### src/rtl/instr_dispatch_pkg.sv
// Shared constants for the instruction dispatcher: opcodes, FSM states,
// cmd_word field layout and frame geometry.
package instr_dispatch_pkg;

  localparam int ADDR_W  = 17;
  localparam int DATA_W  = 8;
  localparam int OP_W    = 3;
  localparam int ZOOM_W  = 3;
  localparam int FRAME_W = 320;
  localparam int FRAME_H = 240;
  localparam logic [ADDR_W-1:0] MAX_ADDR = ADDR_W'(FRAME_W * FRAME_H - 1);

  localparam logic [ZOOM_W-1:0] ZOOM_RESET = 3'd4;
  localparam logic [ZOOM_W-1:0] ZOOM_MIN   = 3'd2;
  localparam logic [ZOOM_W-1:0] ZOOM_MAX   = 3'd6;

  localparam logic [OP_W-1:0] OP_NOP = 3'b000;
  localparam logic [OP_W-1:0] OP_RD  = 3'b001;
  localparam logic [OP_W-1:0] OP_WR  = 3'b010;
  localparam logic [OP_W-1:0] OP_NHI = 3'b011;
  localparam logic [OP_W-1:0] OP_PR  = 3'b100;
  localparam logic [OP_W-1:0] OP_NH  = 3'b101;
  localparam logic [OP_W-1:0] OP_BA  = 3'b110;
  localparam logic [OP_W-1:0] OP_RSV = 3'b111;

  localparam int CMD_OP_LSB   = 0;
  localparam int CMD_ADDR_LSB = 3;
  localparam int CMD_COL_LSB  = 20;

  typedef enum logic [2:0] {
    S_IDLE      = 3'd0,
    S_CHECK     = 3'd1,
    S_ISSUE     = 3'd2,
    S_WAIT_ACK  = 3'd3,
    S_WAIT_DONE = 3'd4,
    S_RESP      = 3'd5
  } state_e;

endpackage

### src/rtl/instr_decode.sv
// Combinational opcode classification and validation (reserved opcode,
// out-of-frame address, zoom limits) for the latched instruction.
module instr_decode
  import instr_dispatch_pkg::*;
(
  input  logic [OP_W-1:0]   op_i,
  input  logic [ADDR_W-1:0] addr_i,
  input  logic [ZOOM_W-1:0] zoom_i,
  output logic              is_nop_o,
  output logic              is_read_o,
  output logic              is_zoom_in_o,
  output logic              is_zoom_out_o,
  output logic              error_o
);

  logic is_mem;
  logic bad_addr;

  always_comb begin
    is_nop_o      = (op_i == OP_NOP);
    is_read_o     = (op_i == OP_RD);
    is_mem        = (op_i == OP_RD) || (op_i == OP_WR);
    is_zoom_in_o  = (op_i == OP_NHI) || (op_i == OP_PR);
    is_zoom_out_o = (op_i == OP_NH) || (op_i == OP_BA);
    bad_addr      = is_mem && (addr_i > MAX_ADDR);
    error_o       = (op_i == OP_RSV) || bad_addr
                  || (is_zoom_in_o  && (zoom_i == ZOOM_MAX))
                  || (is_zoom_out_o && (zoom_i == ZOOM_MIN));
  end

endmodule

### src/rtl/instr_dispatch.sv
// Instruction front-end for memory control: accept, validate, issue, wait for
// done, respond. Optional stats ports enabled by INSTR_DISPATCH_STATS_EN.
module instr_dispatch
  import instr_dispatch_pkg::*;
(
  input  logic              clock,
  input  logic              reset,
  input  logic              cmd_valid,
  input  logic [31:0]       cmd_word,
  output logic              cmd_ready,
  output logic              rsp_valid,
  input  logic              rsp_ready,
  output logic [DATA_W-1:0] rsp_data,
  output logic              rsp_error,
  output logic              mc_enable,
  output logic [OP_W-1:0]   mc_operation,
  output logic [ADDR_W-1:0] mc_addr_base,
  output logic [DATA_W-1:0] mc_color_wr,
  output logic [ZOOM_W-1:0] mc_zoom,
  input  logic              mc_done,
  input  logic [DATA_W-1:0] mc_color_rd,
  output logic              busy
`ifdef INSTR_DISPATCH_STATS_EN
  ,
  output logic [23:0]       last_cycles,
  output logic [15:0]       cmd_count
`endif
);

  state_e              state_q;
  logic                cmd_ready_q, rsp_valid_q, rsp_error_q, mc_enable_q;
  logic [DATA_W-1:0]   rsp_data_q, mc_color_q, col_q;
  logic [OP_W-1:0]     mc_operation_q, op_q;
  logic [ADDR_W-1:0]   mc_addr_q, addr_q;
  logic [ZOOM_W-1:0]   mc_zoom_q, zoom_d;
  logic                dec_nop, dec_read, dec_zin, dec_zout, dec_err;
  logic                unused_hi;

  assign unused_hi = ^cmd_word[31:28];

  instr_decode u_decode (
    .op_i          (op_q),
    .addr_i        (addr_q),
    .zoom_i        (mc_zoom_q),
    .is_nop_o      (dec_nop),
    .is_read_o     (dec_read),
    .is_zoom_in_o  (dec_zin),
    .is_zoom_out_o (dec_zout),
    .error_o       (dec_err)
  );

  always_comb begin
    zoom_d = mc_zoom_q;
    if (dec_zin)       zoom_d = mc_zoom_q + 3'd1;
    else if (dec_zout) zoom_d = mc_zoom_q - 3'd1;
  end

  // mc_* bundle is only rewritten on issue so memory control sees it stable
  // for the whole operation and through the response.
  always_ff @(posedge clock) begin
    if (reset) begin
      state_q        <= S_IDLE;
      cmd_ready_q    <= 1'b1;
      rsp_valid_q    <= 1'b0;
      rsp_data_q     <= '0;
      rsp_error_q    <= 1'b0;
      mc_enable_q    <= 1'b0;
      mc_operation_q <= '0;
      mc_addr_q      <= '0;
      mc_color_q     <= '0;
      mc_zoom_q      <= ZOOM_RESET;
      op_q           <= '0;
      addr_q         <= '0;
      col_q          <= '0;
    end else begin
      case (state_q)
        S_IDLE: begin
          if (cmd_valid && cmd_ready_q) begin
            op_q        <= cmd_word[CMD_OP_LSB +: OP_W];
            addr_q      <= cmd_word[CMD_ADDR_LSB +: ADDR_W];
            col_q       <= cmd_word[CMD_COL_LSB +: DATA_W];
            cmd_ready_q <= 1'b0;
            state_q     <= S_CHECK;
          end
        end
        S_CHECK: begin
          if (dec_err || dec_nop) begin
            rsp_error_q <= dec_err;
            rsp_data_q  <= '0;
            rsp_valid_q <= 1'b1;
            state_q     <= S_RESP;
          end else begin
            mc_enable_q    <= 1'b1;
            mc_operation_q <= op_q;
            mc_addr_q      <= addr_q;
            mc_color_q     <= col_q;
            state_q        <= S_ISSUE;
          end
        end
        S_ISSUE: begin
          mc_enable_q <= 1'b0;
          state_q     <= S_WAIT_ACK;
        end
        // done is still at its idle-high level right after enable
        S_WAIT_ACK: begin
          if (!mc_done) state_q <= S_WAIT_DONE;
        end
        S_WAIT_DONE: begin
          if (mc_done) begin
            rsp_data_q  <= dec_read ? mc_color_rd : '0;
            rsp_error_q <= 1'b0;
            mc_zoom_q   <= zoom_d;
            rsp_valid_q <= 1'b1;
            state_q     <= S_RESP;
          end
        end
        S_RESP: begin
          if (rsp_ready) begin
            rsp_valid_q <= 1'b0;
            cmd_ready_q <= 1'b1;
            state_q     <= S_IDLE;
          end
        end
        default: begin
          cmd_ready_q <= 1'b1;
          state_q     <= S_IDLE;
        end
      endcase
    end
  end

  assign cmd_ready    = cmd_ready_q;
  assign rsp_valid    = rsp_valid_q;
  assign rsp_data     = rsp_data_q;
  assign rsp_error    = rsp_error_q;
  assign mc_enable    = mc_enable_q;
  assign mc_operation = mc_operation_q;
  assign mc_addr_base = mc_addr_q;
  assign mc_color_wr  = mc_color_q;
  assign mc_zoom      = mc_zoom_q;
  assign busy         = (state_q != S_IDLE);

`ifdef INSTR_DISPATCH_STATS_EN
  logic [23:0] cyc_q, cyc_d, last_q;
  logic [15:0] cnt_q;

  assign cyc_d = (&cyc_q) ? cyc_q : cyc_q + 24'd1;

  // cyc_q counts cycles spent in S_ISSUE..S_WAIT_DONE of the current op
  always_ff @(posedge clock) begin
    if (reset) begin
      cyc_q  <= '0;
      last_q <= '0;
      cnt_q  <= '0;
    end else begin
      if (state_q == S_IDLE && cmd_valid && cmd_ready_q) cnt_q <= cnt_q + 16'd1;
      case (state_q)
        S_CHECK:                 cyc_q <= '0;
        S_ISSUE, S_WAIT_ACK:     cyc_q <= cyc_d;
        S_WAIT_DONE: begin
          cyc_q <= cyc_d;
          if (mc_done) last_q <= cyc_d;
        end
        default: ;
      endcase
    end
  end

  assign last_cycles = last_q;
  assign cmd_count   = cnt_q;
`endif

endmodule

### config.mk
export PLATFORM = asap7
export DESIGN_NAME = instr_dispatch
export DESIGN_NICKNAME = d
export VERILOG_FILES = /design/src/rtl/instr_dispatch_pkg.sv /design/src/rtl/instr_decode.sv /design/src/rtl/instr_dispatch.sv
export SDC_FILE = /design/constraint.sdc
export NUM_CORES = 1
export LEC_CHECK = 0
export ABC_CLOCK_PERIOD_IN_PS = 617
export BUFFER_PORTS_ARGS = -buffer_cell BUFx2_ASAP7_75t_R
export CORE_MARGIN = 2.5
export CORE_UTILIZATION = 57
export CORNER = WC
export CTS_BUF_LIST = BUFx4_ASAP7_75t_R BUFx8_ASAP7_75t_R
export DETAILED_ROUTE_END_ITERATION = 16
export PLACE_DENSITY = 0.93
export SYNTH_ARGS = -nofsm -noshare
export SYNTH_HDL_FRONTEND = slang
export SYNTH_HIERARCHICAL = 1
export SYNTH_MINIMUM_KEEP_SIZE = 0
export SYNTH_SLANG_ARGS = --single-unit
export TNS_END_PERCENT = 50
### constraint.sdc
# times in ps, capacitances in fF
create_clock -name clock -period 617 [get_ports clock]
set_clock_uncertainty 15 [all_clocks]
set_input_delay 61.7 -clock clock [delete_from_list [all_inputs] [get_ports clock]]
set_output_delay 61.7 -clock clock [all_outputs]
set_load 1 [all_outputs]
==> flow_summary.ini, run 1 <==
[outcome]
status = complete, no violations

[timing]
maxSlewViolCount = 0
fin_hold_ws_ps = 6.82
fmax_ghz = 1.67
period_minus_slack_ps = 598
tightest_slew_ps = 204
period_share_pct = 97.0
grt_setup_unrepaired = false
setup_tns_ps = 0
hold_viol = 0
final.setup.worst_slack_ps = 18.6
setup_viol = 0
slew_headroom_pct = 36.3

[floorplanning]
core_um2 = 86.8
die_x_um = 14.5
io_pins = 89
dieArea_um2 = 211
die_h_um = 14.5
start_util_pct = 59.8
rows = 34

[worst_hold_path]
worstHoldPathType = in -> reg
whs_path_depth = 2

[clock_network]
insertion_delay_ps = 91
root_buffer = BUFx4
clock_sinks = 74
cts_buffers = 9
cts-htree-levels = 3
clk_pin_slew_worst_paths_ps = 34
clk_path_buf_depth = 2
cts_tree = built

[setup_path]
r2r_start = op_q[0]$_SDFFE_PP0P_
crit_end = mc_addr_base[11]$_SDFFE_PP0P_
cp.depth = 10
path_max_fanout = 36
critical_path_class = reg -> reg
cp.arrival_ps = 670
reg2reg_depth = 10
cpLargestDelayFamily = compound AO/OA/AOI/OAI gates
cp_num_buf_inv = 2
path_cells = INVx1 -> AND2x2 -> AO21x1 -> AO221x1 -> AO221x1 -> NOR2x1 -> AND4x2 -> BUFx10 -> NAND2x1 -> OA211x2
r2r-end = mc_addr_base[11]$_SDFFE_PP0P_
crit_start = op_q[0]$_SDFFE_PP0P_
slowest_stage = DFFHQNx1
crit_top_cell = AO221x1
r2r_slack_ps = 19
start_kind = flip-flop
slowest_delay_ps = 97
required_ps = 688
endpoint_kind = flip-flop

[pwr]
p_per_area_nw_per_um2 = 8040
leakage_uw = 0.738
power_uw = 467
irDropWorstVdd_mv = 2.48

[grt]
grt_max_degree = 58
grt_pass1_vias = 3248
grt_pass1_wl_um = 1560
grt-ovfl-total = 0
grt_use_total_pct = 5.65

[synthesis]
syn_nets = 475
syn_area_um2 = 51.9
syn_avg_cell_area_um2 = 0.121
ys_warn_count = 33
synthCells = 430

[routing]
first_pass_iters = 4
route.vias.total = 3557
drc = 0
drt_iter0_drc = 112
drt_wl_total_um = 1030
drt-wirelength-per-cell_um = 1.85
antenna_left = 0
routed_via_density = 6.39

[placement]
place_ws_ps = 28.9
io_buffers = 84
place_congestion = 0.555
hpwl_um = 748

[final_layout]
n_antenna_cell = 0
drive_gt1_share_pct = 46.0
final_nets = 530
area_delta_synth_final_pct = 12.0
fin_util_pct = 67.0

[flow_run]
max-cap-violations = 0
[cells in the final DEF (no fill, tap or decap), drive strengths merged, types with 3 or more instances in the layout]
cell type	n
OR3	4
DFFHQN	74
AO21	18
AND4	6
NOR2	12
AND2	9
BUF	134
INV	74
NAND2	59
AND3	16
OA21	8
AO221	3
OA211	59
[timing repair]
| item | 4_1_cts | 5_1_grt |
|---|---|---|
| endpoints found under the setup margin | 0 | 13 |
| resized for setup | 0 | 3 |
| setup buffers | 0 | 0 |
| endpoints found under the hold margin | 7 | 29 |
| hold buffers | 7 | 29 |
[where the power goes]
group / switching, uW / total, uW / internal, uW
combinational: 95.7 / 197 / 101
clock: 38.3 / 65.7 / 27.4
sequential: 25.9 / 204 / 178
[routing by layer]
metal	GRT usage, %	vias to the layer above	share of wire [%]	routed length, um
M1	-	1451	-	-
M2	11.5	1865	38	395
M3	10.4	199	45	463
M4	4.19	42	12	128
M5	1.67	0	4.4	45
M6	0	0	0	0
M7	0	-	0	0
[state kept, by name (all words and copies together), names as in the netlist]
signal and flops:
addr_q 17, mc_addr_base 17, col_q 8, mc_color_wr 8
rsp_data 8, mc_operation 3, mc_zoom 3, op_q 3
state_q 3, cmd_ready 1, mc_enable 1, rsp_error 1
rsp_valid 1
[per-stage QoR]
| step | instances | area [um2] |
|---|---|---|
| final | 557 | 58.1 |
| after global routing | 557 | 58.1 |
| after CTS | 528 | 55.9 |
| after detailed placement | 506 | 53.9 |
| after global placement | 506 | 53.9 |
| after floorplan | 430 | 51.9 |
[worst min-delay path by stage]
| stage | from | endpoint | slack (ps) |
|---|---|---|---|
| after global placement | rsp_valid$_SDFFE_PP0P_ | rsp_valid$_SDFFE_PP0P_ | 70 |
| after global routing | reset | rsp_valid$_SDFFE_PP0P_ | 6 |
| after detailed placement | rsp_valid$_SDFFE_PP0P_ | rsp_valid$_SDFFE_PP0P_ | 70 |
| after CTS | cmd_word[7] | addr_q[4]$_SDFFE_PP0P_ | 0.1 |
| after floorplan | rsp_valid$_SDFFE_PP0P_ | rsp_valid$_SDFFE_PP0P_ | 67 |
| final | reset | rsp_valid$_SDFFE_PP0P_ | 7 |
[cell type report]
cell class / instances / area (um2)
clock inverters: 5 / 0.365
inverters: 69 / 3.06
clock buffers: 10 / 1.09
multi-input cells: 207 / 20.8
flip-flops and latches: 74 / 21.6
repair buffers: 124 / 9.26
fillers: 431 / 28.6
well taps: 68 / 1.98
(Power assumes the default switching activity.)
==> inputs of run 2 (changes only) <==
--- a/config.mk
+++ b/config.mk
@@ -8,11 +8,11 @@
 export ABC_CLOCK_PERIOD_IN_PS = 617
 export BUFFER_PORTS_ARGS = -buffer_cell BUFx2_ASAP7_75t_R
 export CORE_MARGIN = 2.5
-export CORE_UTILIZATION = 57
+export CORE_UTILIZATION = 40
 export CORNER = WC
 export CTS_BUF_LIST = BUFx4_ASAP7_75t_R BUFx8_ASAP7_75t_R
 export DETAILED_ROUTE_END_ITERATION = 16
-export PLACE_DENSITY = 0.93
+export PLACE_DENSITY = 0.72
 export SYNTH_ARGS = -nofsm -noshare
 export SYNTH_HDL_FRONTEND = slang
 export SYNTH_HIERARCHICAL = 1
==> flow_summary.ini, run 2 (synthesis results as in run 1) <==
[outcome]
status = complete, no violations

[placement]
io_buffers = 84
hpwl_um = 741
place_ws_ps = 26.4
place_congestion = 0.527
dpl_cell_area_um2 = 54.3

[floorplanning]
io_pins = 89
core_um2 = 126
start_util_pct = 41.3
rows = 41
die_h_um = 16.4
die_x_um = 16.4
dieArea_um2 = 269

[routing]
routed_via_density = 6.20
drt_wl_total_um = 1060
m2_length_um = 416
first_pass_iters = 3
drt-wirelength-per-cell_um = 1.85
route.vias.total = 3539
antenna_left = 0
m4_length_um = 129
wl_m3_um = 457
drc = 0
drt_iter0_drc = 85

[grt]
grt_pass1_wl_um = 1630
grt_use_total_pct = 4.80
grt_max_degree = 65
grt_pass1_vias = 3264
grt-ovfl-total = 0

[final_layout]
area_delta_synth_final_pct = 13.0
final_nets = 531
final_area_um2 = 58.6
drive_gt1_share_pct = 45.8
final_cell_mix = BUFx2, DFFHQNx1, INVx1
seqCellArea_um2 = 21.6
final_common_cell = BUFx2
fillerInstances = 643
n_antenna_cell = 0
multi_input_area_um2 = 20.8

[timing]
final.setup.worst_slack_ps = 23.0
fin_hold_ws_ps = 8.37
setup_viol = 0
tightest_slew_ps = 284
setup_tns_ps = 0
grt_setup_unrepaired = false
slew_headroom_pct = 11.2
period_minus_slack_ps = 594
maxSlewViolCount = 0
fmax_ghz = 1.68
hold_viol = 0
period_share_pct = 96.3

[clock_network]
clk_path_buf_depth = 2
root_buffer = BUFx4
cts_buffers = 9
postCtsSetupBuffers = 0
clk_pin_slew_worst_paths_ps = 33
clock_sinks = 74
cts-htree-levels = 3
insertion_delay_ps = 91
cts_tree = built

[setup_path]
start_kind = flip-flop
path_max_fanout = 28
endpoint_kind = flip-flop
required_ps = 686
critical_path_class = reg -> reg
cp.arrival_ps = 663

[worst_hold_path]
worstHoldPathType = in -> reg

[pwr]
power_uw = 469
irDropWorstVdd_mv = 2.44
p_per_area_nw_per_um2 = 8000
leakage_uw = 0.737

[flow_run]
max-cap-violations = 0
[run 2: where the power goes]
| part | switching [uW] | internal [uW] | total (uW) |
|---|---|---|---|
| logic | 93.8 | 100 | 194 |
| clock network | 35.6 | 34.2 | 69.8 |
| registers | 25.9 | 179 | 205 |
| total | 155 | 313 | 469 |
[run 2: stage by stage]
| stage | cells | utilization, % |
|---|---|---|
| after floorplan | 430 | - |
| after global placement | 520 | 43.3 |
| after detailed placement | 520 | 43.3 |
| after CTS | 571 | 46.7 |
| after global routing | 571 | 46.7 |
| final | 571 | 46.7 |
[run 2: layer usage]
layer,part of all wire (%),track usage (%)
M6,0,0
M7,0,0
M2,39,9.77
M4,12,3.11
M3,43,8.60
M5,4.9,2.29
[run 2: worst paths after layout]
check / start / end / slack, ps / cells past startpoint
max reg2reg: op_q[0]$_SDFFE_PP0P_ / mc_addr_base[1]$_SDFFE_PP0P_ / 23 / 10
max: op_q[0]$_SDFFE_PP0P_ / mc_addr_base[1]$_SDFFE_PP0P_ / 23 / 10
min reg2reg: rsp_valid$_SDFFE_PP0P_ / rsp_valid$_SDFFE_PP0P_ / 72 / 1
min: rsp_ready / rsp_valid$_SDFFE_PP0P_ / 8 / 3
[run 2: timing repair]
| action | CTS | global route |
|---|---|---|
| hold endpoints to repair | 37 | 0 |
| hold buffers | 37 | 0 |
| setup endpoints to repair | 0 | 4 |
| resized for setup | 0 | 1 |
[run 2: layout make-up]
| class | count | share of cell area (%) |
|---|---|---|
| multi-input cells | 207 | 35.4 |
| inverters | 69 | 5.20 |
| clock inverters | 2 | 0.249 |
| repair buffers | 125 | 15.7 |
| clock buffers | 12 | 2.46 |
| well taps | 82 | 4.08 |
| flip-flops and latches | 74 | 36.8 |
[run 2: critical path, stage by stage (launching register included)]
cell,delay [ps]
DFFHQNx1,98
INVx1,48
AND2x2,46
AO21x1,32
AO221x1,42
AO221x1,55
NOR2x1,30
AND4x2,58
BUFx4,74
NAND2x1,22
OA211x2,56
